**src/rtl/updown_counter_mod.sv**
```systemverilog
// updown_counter_mod: parametrised up/down counter with wrap or saturate, clear, load and tc pulse.
// Define UPDOWN_COUNTER_STATUS_EN to add sticky overflow/underflow flags with clr_status.
module updown_counter_mod #(
   parameter int WIDTH   = 8,
   parameter int MAX_VAL = 255,
   parameter bit WRAP    = 1'b1
) (
   input  logic             clk,
   input  logic             rst,
   input  logic             en,
   input  logic             mode,
   input  logic             clear,
   input  logic             load,
   input  logic [WIDTH-1:0] load_val,
`ifdef UPDOWN_COUNTER_STATUS_EN
   input  logic             clr_status,
   output logic             ovf_sticky,
   output logic             unf_sticky,
`endif
   output logic [WIDTH-1:0] count,
   output logic             tc,
   output logic             at_max,
   output logic             at_min
);

   localparam logic [WIDTH-1:0] LP_MAX = WIDTH'(MAX_VAL);
   localparam logic [WIDTH-1:0] LP_ONE = WIDTH'(1);

   logic [WIDTH-1:0] r_count;
   logic [WIDTH-1:0] w_next;
   logic             r_tc;
   logic             w_tc;
   logic             w_at_max;
   logic             w_at_min;
   logic             w_up_evt;
   logic             w_dn_evt;

   always_comb begin
      w_at_max = (r_count == LP_MAX);
      w_at_min = (r_count == '0);
      w_up_evt = ~clear & ~load & en & mode & w_at_max;
      w_dn_evt = ~clear & ~load & en & ~mode & w_at_min;
      w_next   = r_count;
      w_tc     = 1'b0;
      if (clear) begin
         w_next = '0;
      end else if (load) begin
         w_next = (load_val > LP_MAX) ? LP_MAX : load_val;
      end else if (w_up_evt) begin
         w_tc   = 1'b1;
         w_next = WRAP ? '0 : LP_MAX;
      end else if (w_dn_evt) begin
         w_tc   = 1'b1;
         w_next = WRAP ? LP_MAX : '0;
      end else if (en) begin
         w_next = mode ? r_count + LP_ONE : r_count - LP_ONE;
      end
   end

   always_ff @(posedge clk or negedge rst) begin
      if (!rst) begin
         r_count <= '0;
         r_tc    <= 1'b0;
      end else begin
         r_count <= w_next;
         r_tc    <= w_tc;
      end
   end

`ifdef UPDOWN_COUNTER_STATUS_EN
   logic r_ovf;
   logic r_unf;

   // a new limit event beats clr_status on the same edge
   always_ff @(posedge clk or negedge rst) begin
      if (!rst) begin
         r_ovf <= 1'b0;
         r_unf <= 1'b0;
      end else begin
         r_ovf <= w_up_evt | (r_ovf & ~clr_status);
         r_unf <= w_dn_evt | (r_unf & ~clr_status);
      end
   end

   assign ovf_sticky = r_ovf;
   assign unf_sticky = r_unf;
`endif

   assign count  = r_count;
   assign tc     = r_tc;
   assign at_max = w_at_max;
   assign at_min = w_at_min;

endmodule

```
**config.mk**
```make
export PLATFORM = asap7
export DESIGN_NAME = updown_counter_mod
export DESIGN_NICKNAME = d
export VERILOG_FILES = /design/src/rtl/updown_counter_mod.sv
export SDC_FILE = /design/constraint.sdc
export NUM_CORES = 1
export LEC_CHECK = 0
export BUFFER_PORTS_ARGS = -buffer_cell BUFx2_ASAP7_75t_R
export CORE_MARGIN = 1
export CORE_UTILIZATION = 30
export CORNER = TC
export CTS_BUF_LIST = BUFx4_ASAP7_75t_R
export DETAILED_ROUTE_END_ITERATION = 6
export GPL_TIMING_DRIVEN = 0
export PLACE_DENSITY = 0.48
export SLEW_MARGIN = 20
export SYNTH_ARGS = -nofsm -noshare
export SYNTH_HDL_FRONTEND = slang
export SYNTH_SLANG_ARGS = --single-unit
```
**constraint.sdc**
```tcl
# times in ps, capacitances in fF
create_clock -name clk -period 290 [get_ports clk]
set_clock_uncertainty 15 [all_clocks]
set_input_delay 14.5 -clock clk [delete_from_list [all_inputs] [get_ports clk]]
set_output_delay 14.5 -clock clk [all_outputs]
set_load 0.5 [all_outputs]
```
==> flow_metrics.py, run 1 <==
metrics = {
    "place": {
        "postPlaceCellArea_um2": 16.23,
        "post-dp-hpwl_um": 226.5,
        "dp_slack_ps": -12.16,
        "routabilityCongestion": 0.4692,
        "io_buffers": 23,
    },
    "sta": {
        "tns_ps": 0,
        "slew_violations": 0,
        "rsz0062_at_grt": "false",
        "relSlewSlack_pct": 76.22,
        "hold_viol_final": 0,
        "clock.fmax_mhz": 3632,
        "layout_min_cycle_time_ps": 275.3,
        "worstMarginPinSlew_ps": 76.09,
        "fin_ws_ps": 14.68,
        "finalSetupViolations": 0,
        "hold_slack_ps": 4.371,
        "fin_crit_sh_pct": 94.94,
    },
    "synthesis": {
        "synth_seq_cells": 9,
        "synth.area.top_cells": "DFFASRHQNx1, AND2x2, AO21x1, XNOR2x2, INVx1",
        "yosysUniqueCellTypes": 33,
        "netlist.area_leader.share_pct": 26.53,
        "yosysTopAreaCell": "DFFASRHQNx1",
        "netlist_area_um2": 12.86,
        "syn_area_per_cell_um2": 0.1249,
        "yosysWarnings": 1,
        "ys_seq_area_share_pct": 26.53,
        "syn_inst": 103,
    },
    "hold_path": {
        "worstHoldPathType": "input port to flop",
        "whs_path_depth": 4,
    },
    "layout": {
        "post-route-util_pct": 44.96,
        "stdcell_area_um2": 18.09,
        "drive_above_1_share_pct": 52.87,
        "nets": 173,
        "area_growth_pct": 40.70,
        "n_fill_cell": 238,
        "antenna_cells": 0,
        "regArea_um2": 3.412,
        "mostFrequentLayoutCell": "BUFx2",
        "final_cell_mix": "BUFx2, INVx1, AND2x2, DFFASRHQNx1, TIEHIx1",
        "multiInputGateArea_um2": 8.063,
    },
    "power": {
        "p_sw_share_pct": 34.34,
        "p_int_w": 0.00008349,
        "power_switching_w": 0.00004367,
        "clkPwrFrac_pct": 25.4,
        "pwr-share-comb_pct": 49.0,
        "p_leak_nw": 13.25,
        "power_frac_seq_pct": 25.7,
        "vdd_drop_max_v": 0.001708,
        "p_per_area_mw_per_mm2": 7028,
    },
    "critical_path": {
        "r2r.worst_path.cells": 6,
        "cp-end-kind": "flop",
        "critPathLaunchType": "flop",
        "path_depth": 6,
        "max_stage_delay_ps": 80,
        "criticalPathCategory": "flop to flop",
        "cp_cell_sequence": "FAx1 -> AND2x2 -> AO22x1 -> XNOR2x2 -> AOI22x1 -> AOI21x1",
        "critPathMaxFanout": 5,
        "cpLargestDelayFamily": "flip-flops",
        "crit_buf_inv": 0,
        "cpMaxStageDelayCell": "DFFASRHQNx1",
        "arrival_ps": 303,
        "worstPathRequired_ps": 318,
    },
    "grt": {
        "grt_pass1_wl_um": 481,
        "grt_pass1_vias": 1135,
        "grt.overflow.total": 0,
        "grt_start_max_net_pins": 11,
        "grt_util_all_layers_pct": 5.459,
    },
    "floorplan": {
        "dieHeight_um": 8.547,
        "rows": 23,
        "die_w_um": 8.547,
        "coreArea_um2": 40.24,
        "io_pins": 25,
        "die-area_um2": 73.05,
        "initial_core_util_pct": 31.96,
    },
    "clock_network": {
        "cts_resized": 0,
        "cts_made_buffers": 3,
        "clk_path_buf_depth": 2,
        "cts_tree": "done",
        "clock_sinks": 9,
        "htreeDepth": 1,
        "clkLatencyLatePin_ps": 47,
        "clk_pin_slew_worst_paths_ps": 15,
        "cts-root-buf": "BUFx4",
    },
    "route": {
        "vias_per_cell": 5.365,
        "dr.pass1.iters": 2,
        "wl_m2_um": 118,
        "post_drt_wl_per_cell_um": 1.429,
        "final_antenna_net_count": 0,
        "drt_iter0_drc": 4,
        "dr_wl_m4_um": 13,
        "m3WireLength_um": 137,
        "drt-total-wl_um": 290,
        "vias": 1089,
        "drc": 0,
    },
    "outcome": {
        "outcome": "finished clean",
    },
    "job": {
        "drv_cap": 0,
    },
}
cell type report:
class | count | share of cell area (%)
Buffer | 7 | 4.029
Tie cell | 9 | 2.176
Clock inverter | 1 | 0.3223
Multi-Input combinational cell | 72 | 44.56
Clock buffer | 3 | 1.692
Timing Repair Buffer | 42 | 17.57
Tap cell | 46 | 7.413
Sequential cell | 9 | 18.86
Inverter | 14 | 3.384
synth_stat cells:
master,instances
AO21x2,1
NAND2x1,2
AND5x1,1
AND4x1,2
AO32x1,4
AO22x1,2
BUFx4f,1
AOI21x1,3
AND3x1,3
OA21x2,5
OA221x2,1
XNOR2x2,4
OAI21x1,1
BUFx3,2
AOI22x1,1
BUFx6f,2
INVx1,14
OR4x1,3
AO22x2,1
BUFx2,2
XNOR2x1,1
AO21x1,8
AO211x2,1
FAx1,1
TIEHIx1,1
OR2x2,2
DFFASRHQNx1,9
OR3x1,4
NOR3x1,1
XOR2x2,3
NOR2x1,5
AND2x2,10
OA211x2,2
layer usage:
metal / GRT usage [%] / up-vias / part of all wire [%]
M7: 0 / - / 0
M4: 1.064 / 18 / 4.5
M3: 10.53 / 42 / 47
M6: 0 / 0 / 0
M5: 3.658 / 0 / 6.9
M1: - / 449 / -
M2: 11.66 / 580 / 41
state kept, by name, indices dropped and copies added, names as in the netlist:
name   flops
count      8
tc         1
kinds of logic after synthesis:
group | after synthesis | synth area share (%)
simple gates | 33 | 23.81
compound gates | 30 | 27.21
buf+inv | 21 | 10.43
flops | 9 | 26.53
xor+xnor | 8 | 10.09
fa+ha+maj | 1 | 1.587
other cells | 1 | 0.3401
final timing paths:
kind	slack, ps	to	startpoint
max in group asynchronous	232	count[6]	rst
hold reg to reg	76	count[4]	count[4]
hold / removal	4	count[0]	load_val[0]
setup reg to reg	15	count[4]	count[1]
min in group asynchronous	12	tc	rst
setup / recovery	15	count[4]	count[1]
repair_timing:
item / 4_1_cts / 5_1_grt
endpoints found under the hold margin: 15 / 0
setup endpoints to repair: 2 / 0
setup buffers: 4 / 0
hold buffers: 15 / 0
metrics by stage:
| step | cells | power [W] |
|---|---|---|
| after floorplan | 111 | 0.00007762 |
| after global placement | 180 | 0.00008969 |
| after detailed placement | 180 | 0.00009013 |
| after CTS | 203 | 0.0001285 |
| after global routing | 203 | 0.0001332 |
| final | 203 | 0.0001272 |
power groups by stage:
stage	clock (W)	combinational (W)	sequential (W)
2_1_floorplan	0	0.0000442	0.0000334
3_3_place_gp	0	0.0000553	0.0000344
3_5_place_dp	0	0.0000557	0.0000344
4_1_cts	0.0000332	0.0000627	0.0000326
5_1_grt	0.0000348	0.0000655	0.0000329
6_report	0.0000323	0.0000623	0.0000326
worst register-to-register path, delay by kind of cell, from the launching register on:
kind	cells	stage delay (ps)
adder cells (fa/ha/maj)	1	49
flip-flops	1	80
AND/OR/NAND/NOR	1	34
AO/OA/AOI/OAI	3	57
XOR/XNOR	1	37
Power figures use the tool's default switching activity.
==> inputs of run 2 (changes only) <==
--- a/config.mk
+++ b/config.mk
@@ -5,14 +5,15 @@
 export SDC_FILE = /design/constraint.sdc
 export NUM_CORES = 1
 export LEC_CHECK = 0
-export BUFFER_PORTS_ARGS = -buffer_cell BUFx2_ASAP7_75t_R
+export CAP_MARGIN = 20
 export CORE_MARGIN = 1
 export CORE_UTILIZATION = 30
 export CORNER = TC
 export CTS_BUF_LIST = BUFx4_ASAP7_75t_R
 export DETAILED_ROUTE_END_ITERATION = 6
+export DONT_BUFFER_PORTS = 1
 export GPL_TIMING_DRIVEN = 0
-export PLACE_DENSITY = 0.48
+export PLACE_DENSITY = 0.43
 export SLEW_MARGIN = 20
 export SYNTH_ARGS = -nofsm -noshare
 export SYNTH_HDL_FRONTEND = slang
==> run 2 against run 1 <==
Net effect:
- register-to-register slack lost 7 ps
- critical path type unchanged
- total power grew 0.56%
- clock power grew 14%
- maximum frequency shrank 2.4%
- flip-flop and latch count is the same
- core utilization shrank 2.6 points
- worst hold slack lost 2.6 ps
==> flow_metrics.py, run 2 (same netlist as run 1, synthesis figures left out) <==
metrics = {
    "outcome": {
        "outcome": "finished clean",
    },
    "sta": {
        "hold_slack_ps": 1.818,
        "slew_violations": 0,
        "fin_ws_ps": 8.025,
        "fin_crit_sh_pct": 97.23,
        "hold_viol_final": 0,
        "layout_min_cycle_time_ps": 282.0,
        "finalSetupViolations": 0,
        "clock.fmax_mhz": 3546,
        "worstMarginPinSlew_ps": 79.80,
        "relSlewSlack_pct": 75.06,
        "rsz0062_at_grt": "false",
    },
    "route": {
        "vias_per_cell": 5.704,
        "vias": 1078,
        "drt-total-wl_um": 308,
        "post_drt_wl_per_cell_um": 1.630,
        "drc": 0,
        "drt_iter0_drc": 5,
        "dr.pass1.iters": 3,
        "final_antenna_net_count": 0,
    },
    "power": {
        "p_total_w": 0.0001279,
        "power_frac_seq_pct": 25.6,
        "p_leak_nw": 12.03,
        "p_int_w": 0.00008533,
        "power_switching_w": 0.00004253,
        "pwr-share-comb_pct": 45.6,
        "p_per_area_mw_per_mm2": 7496,
        "p_sw_share_pct": 33.26,
        "clkPwrFrac_pct": 28.8,
        "vdd_drop_max_v": 0.002054,
    },
    "clock_network": {
        "cts_made_buffers": 3,
        "clock_sinks": 9,
        "htreeDepth": 1,
        "cts_resized": 0,
        "clk_pin_slew_worst_paths_ps": 14,
        "cts_tree": "done",
        "clkLatencyLatePin_ps": 46,
        "clk_path_buf_depth": 2,
        "cts-root-buf": "BUFx4",
    },
    "layout": {
        "largest_reg_flops": 8,
        "drive_above_1_share_pct": 48.25,
        "mostFrequentLayoutCell": "BUFx2",
        "n_fill_cell": 229,
        "antenna_cells": 0,
        "layout.cells.non_filler": 189,
        "final_cell_mix": "BUFx2, INVx1, AND2x2, DFFASRHQNx1, TIEHIx1",
        "nets": 159,
        "area_growth_pct": 32.65,
    },
    "grt": {
        "grt.overflow.total": 0,
        "grt_start_max_net_pins": 11,
        "grt_util_all_layers_pct": 5.645,
        "grt_pass1_wl_um": 487,
        "grt_pass1_vias": 1069,
    },
    "critical_path": {
        "worstPathRequired_ps": 318,
        "critPathMaxFanout": 3,
        "criticalPathCategory": "flop to flop",
        "cp-end-kind": "flop",
        "critPathLaunchType": "flop",
        "worstSetupStartpoint": "count[0]",
        "reg2reg_from": "count[0]",
        "arrival_ps": 310,
    },
    "floorplan": {
        "die-area_um2": 73.05,
        "io_pins": 25,
        "dieHeight_um": 8.547,
        "initial_core_util_pct": 31.96,
        "coreArea_um2": 40.24,
        "die_w_um": 8.547,
        "rows": 23,
    },
    "place": {
        "routabilityCongestion": 0.4984,
        "post-dp-hpwl_um": 234.3,
        "dp_slack_ps": -10.58,
        "io_buffers": 0,
        "dp.cells": 157,
    },
    "hold_path": {
        "worstHoldPathType": "input port to flop",
        "hp-start": "load_val[1]",
    },
    "job": {
        "drv_cap": 0,
    },
}
## run 2: final timing paths
kind | endpoint | slack, ps | depth (start not counted)
min | count[1] | 2 | 3
max | count[4] | 8 | 7
min reg2reg | count[3] | 85 | 3
max in group asynchronous | count[5] | 234 | 5
max reg2reg | count[4] | 8 | 7
min in group asynchronous | tc | 12 | 5
## run 2: area by class of cell
| cell class | count | area (um2) | area share [%] |
|---|---|---|---|
| sequential | 9 | 3.412 | 20.00 |
| inverter | 14 | 0.6124 | 3.590 |
| buffer | 7 | 0.7290 | 4.274 |
| multi-input combinational | 72 | 8.063 | 47.26 |
| tap | 46 | 1.341 | 7.863 |
| clock buffer | 4 | 0.4082 | 2.393 |
| timing repair buffer | 28 | 2.100 | 12.31 |
| tie | 9 | 0.3937 | 2.308 |
## run 2: power groups by stage
| stage | Combinational (W) | Sequential, W | Clock [W] |
|---|---|---|---|
| 2_1_floorplan | 0.0000442 | 0.0000334 | 0 |
| 4_1_cts | 0.0000581 | 0.0000327 | 0.0000374 |
| 6_report | 0.0000583 | 0.0000327 | 0.0000369 |
| 3_3_place_gp | 0.0000483 | 0.0000345 | 0 |
| 5_1_grt | 0.0000612 | 0.0000329 | 0.0000384 |
| 3_5_place_dp | 0.0000486 | 0.0000345 | 0 |
## run 2: repair_timing
action	4_1_cts	5_1_grt
pin swaps	0	1
hold buffers	24	0
endpoints found under the setup margin	2	1
endpoints found under the hold margin	18	0
setup buffers	3	1
cloned	0	0
## run 2: worst max-delay path, stage by stage (launching register included)
cell and delay [ps]:
DFFASRHQNx1 74, FAx1 44, AND2x2 33, AO22x1 26
XNOR2x2 37, AOI22x1 16, AOI21x1 13, BUFx2 20
## run 2: through the flow
| stage | TNS, ps | util (%) | area [um2] |
|---|---|---|---|
| finish | 0 | 42.39 | 17.06 |
| global route | 0 | 42.39 | 17.06 |
| CTS | 0 | 42.17 | 16.97 |
| detailed placement | -20.86 | 36.16 | 14.55 |
| global placement | -21.29 | 36.16 | 14.55 |
| floorplan | 0 | - | 13.21 |
## run 2: layer usage
| metal | wire (um) | global-route usage (%) | vias to the layer above |
|---|---|---|---|
| M7 | 0 | 0 | - |
| M1 | - | - | 421 |
| M2 | 122 | 12.83 | 575 |
| M6 | 0 | 0 | 0 |
| M5 | 16 | 2.666 | 0 |
| M4 | 32 | 1.596 | 15 |
| M3 | 137 | 10.66 | 67 |
==> inputs of run 3 (changes only) <==
--- a/config.mk
+++ b/config.mk
@@ -6,6 +6,7 @@
 export NUM_CORES = 1
 export LEC_CHECK = 0
 export CAP_MARGIN = 20
+export CORE_ASPECT_RATIO = 1.25
 export CORE_MARGIN = 1
 export CORE_UTILIZATION = 30
 export CORNER = TC
==> run 3 against run 2 <==
Net effect:
- core utilization grew 0.56 points
- flip-flop and latch count is the same
- worst setup slack gained 7.2 ps
- total power shrank 2.6%
- register-to-register slack gained 7 ps
- largest cell class unchanged
- count of clock-buffer cells in the layout shrank 1
- non-clock buffer count grew 3
- critical path depth is the same
- worst hold slack gained 0.14 ps
- sequential share of layout area shrank 0.42 points
==> flow_metrics.py, run 3 (same netlist as run 1, synthesis figures left out) <==
metrics = {
    "sta": {
        "worstMarginPinSlew_ps": 74.83,
        "hold_slack_ps": 1.959,
        "finalSetupViolations": 0,
        "clock.fmax_mhz": 3639,
        "rsz0062_at_grt": "false",
        "relSlewSlack_pct": 76.61,
        "layout_min_cycle_time_ps": 274.8,
        "fin_crit_sh_pct": 94.76,
        "slew_violations": 0,
        "hold_viol_final": 0,
    },
    "grt": {
        "grt_util_all_layers_pct": 5.643,
        "grt_pass1_vias": 1062,
        "grt_pass1_wl_um": 500,
        "grt.overflow.total": 0,
        "grt_start_max_net_pins": 11,
    },
    "power": {
        "power_switching_w": 0.00004371,
        "p_leak_nw": 12.19,
        "power_frac_seq_pct": 26.1,
        "clkPwrFrac_pct": 26.4,
        "p_per_area_mw_per_mm2": 7151,
        "p_total_w": 0.0001246,
        "p_sw_share_pct": 35.08,
        "p_int_w": 0.00008087,
        "pwr-share-comb_pct": 47.5,
        "vdd_drop_max_v": 0.002757,
    },
    "place": {
        "routabilityCongestion": 0.4991,
        "postPlaceCellArea_um2": 14.73,
        "post-dp-hpwl_um": 232.7,
        "io_buffers": 0,
    },
    "floorplan": {
        "die-area_um2": 73.20,
        "coreArea_um2": 40.56,
        "io_pins": 25,
        "die_w_um": 7.855,
        "rows": 26,
        "dieHeight_um": 9.319,
        "initial_core_util_pct": 31.70,
    },
    "critical_path": {
        "worstPathRequired_ps": 318,
        "cp-end-kind": "flop",
        "cpMaxStageDelayCell": "DFFASRHQNx1",
        "cp_common_cell": "NOR2x1",
        "critPathMaxFanout": 3,
        "r2r.worst_path.cells": 7,
        "arrival_ps": 303,
        "criticalPathCategory": "flop to flop",
        "cp_cell_sequence": "FAx1 -> NOR2x1 -> BUFx3 -> NOR2x1 -> XNOR2x2 -> AO21x1 -> AO22x1",
        "max_stage_delay_ps": 72,
        "critPathLaunchType": "flop",
    },
    "layout": {
        "n_fill_cell": 227,
        "antenna_cells": 0,
        "mostFrequentLayoutCell": "BUFx2",
        "area_growth_pct": 35.48,
        "drive_above_1_share_pct": 50.00,
        "final_cell_mix": "BUFx2, INVx1, AND2x2, DFFASRHQNx1, TIEHIx1",
        "largest_reg_flops": 8,
        "nets": 162,
        "stdcell_area_um2": 17.42,
    },
    "route": {
        "vias": 1076,
        "vias_per_cell": 5.434,
        "final_antenna_net_count": 0,
        "drc": 0,
        "drt-total-wl_um": 311,
        "post_drt_wl_per_cell_um": 1.571,
        "dr.pass1.iters": 3,
        "drt_iter0_drc": 12,
    },
    "clock_network": {
        "clk_path_buf_depth": 2,
        "htreeDepth": 1,
        "clock_sinks": 9,
        "cts_made_buffers": 3,
        "cts-root-buf": "BUFx4",
        "clkLatencyLatePin_ps": 47,
        "cts_tree": "done",
        "clk_pin_slew_worst_paths_ps": 15,
    },
    "hold_path": {
        "whs_path_depth": 4,
        "worstHoldPathType": "input port to flop",
    },
    "outcome": {
        "outcome": "finished clean",
    },
    "job": {
        "drv_cap": 0,
    },
}
run 3: cell type report:
type | count | area (um2) | share of cell area (%)
Sequential cell | 9 | 3.412 | 19.58
Tie cell | 9 | 0.3937 | 2.259
Tap cell | 52 | 1.516 | 8.703
Multi-Input combinational cell | 72 | 8.077 | 46.36
Inverter | 14 | 0.6124 | 3.515
Clock inverter | 1 | 0.05832 | 0.3347
Clock buffer | 3 | 0.3062 | 1.757
Buffer | 7 | 0.7290 | 4.184
Timing Repair Buffer | 31 | 2.318 | 13.31
run 3: stage by stage:
step / setup slack, ps / utilization [%] / setup TNS, ps / std cells
after CTS: 6.062 / 42.49 / 0 / 196
final: 15.19 / 42.95 / 0 / 198
after global routing: 3.662 / 42.95 / 0 / 198
after global placement: -10.14 / 36.30 / -18.33 / 163
after detailed placement: -10.55 / 36.30 / -19.49 / 163
after floorplan: 13.28 / - / 0 / 111
run 3: repair_timing:
item                                    in CTS  in global routing
endpoints found under the setup margin       3                  1
gates resized for setup                      0                  1
hold buffers                                27                  1
hold endpoints to repair                    18                  1
setup buffers                                2                  2
cloned                                       0                  0
pin swaps                                    0                  3
run 3: worst paths after layout:
path | start | end | slack [ps]
min in group asynchronous | rst | count[4] | 12
min reg2reg | count[4] | count[4] | 77
max | count[0] | count[2] | 15
max reg2reg | count[0] | count[2] | 15
min | load | count[6] | 2
max in group asynchronous | rst | count[3] | 233
run 3: worst max-delay path: cells and delay by family, from the launching register on:
family | cells | cell delay (ps)
compound gates | 2 | 45
xor+xnor | 1 | 35
simple gates | 2 | 36
fa+ha+maj | 1 | 44
buf+inv | 1 | 23
flops | 1 | 72
run 3: power by group through the flow:
stage / sequential [W] / combinational [W] / clock [W]
5_1_grt: 0.0000328 / 0.0000622 / 0.0000346
6_report: 0.0000326 / 0.0000591 / 0.0000329
3_5_place_dp: 0.0000345 / 0.0000483 / 0
4_1_cts: 0.0000326 / 0.0000581 / 0.0000333
2_1_floorplan: 0.0000334 / 0.0000442 / 0
3_3_place_gp: 0.0000344 / 0.0000479 / 0
run 3: routing by layer:
layer	up-vias	GRT usage [%]	wire length, um
M1	427	-	-
M2	579	11.60	109
M3	55	11.07	152
M4	15	1.813	30
M5	0	3.172	18
M6	0	0	0
M7	-	0	0
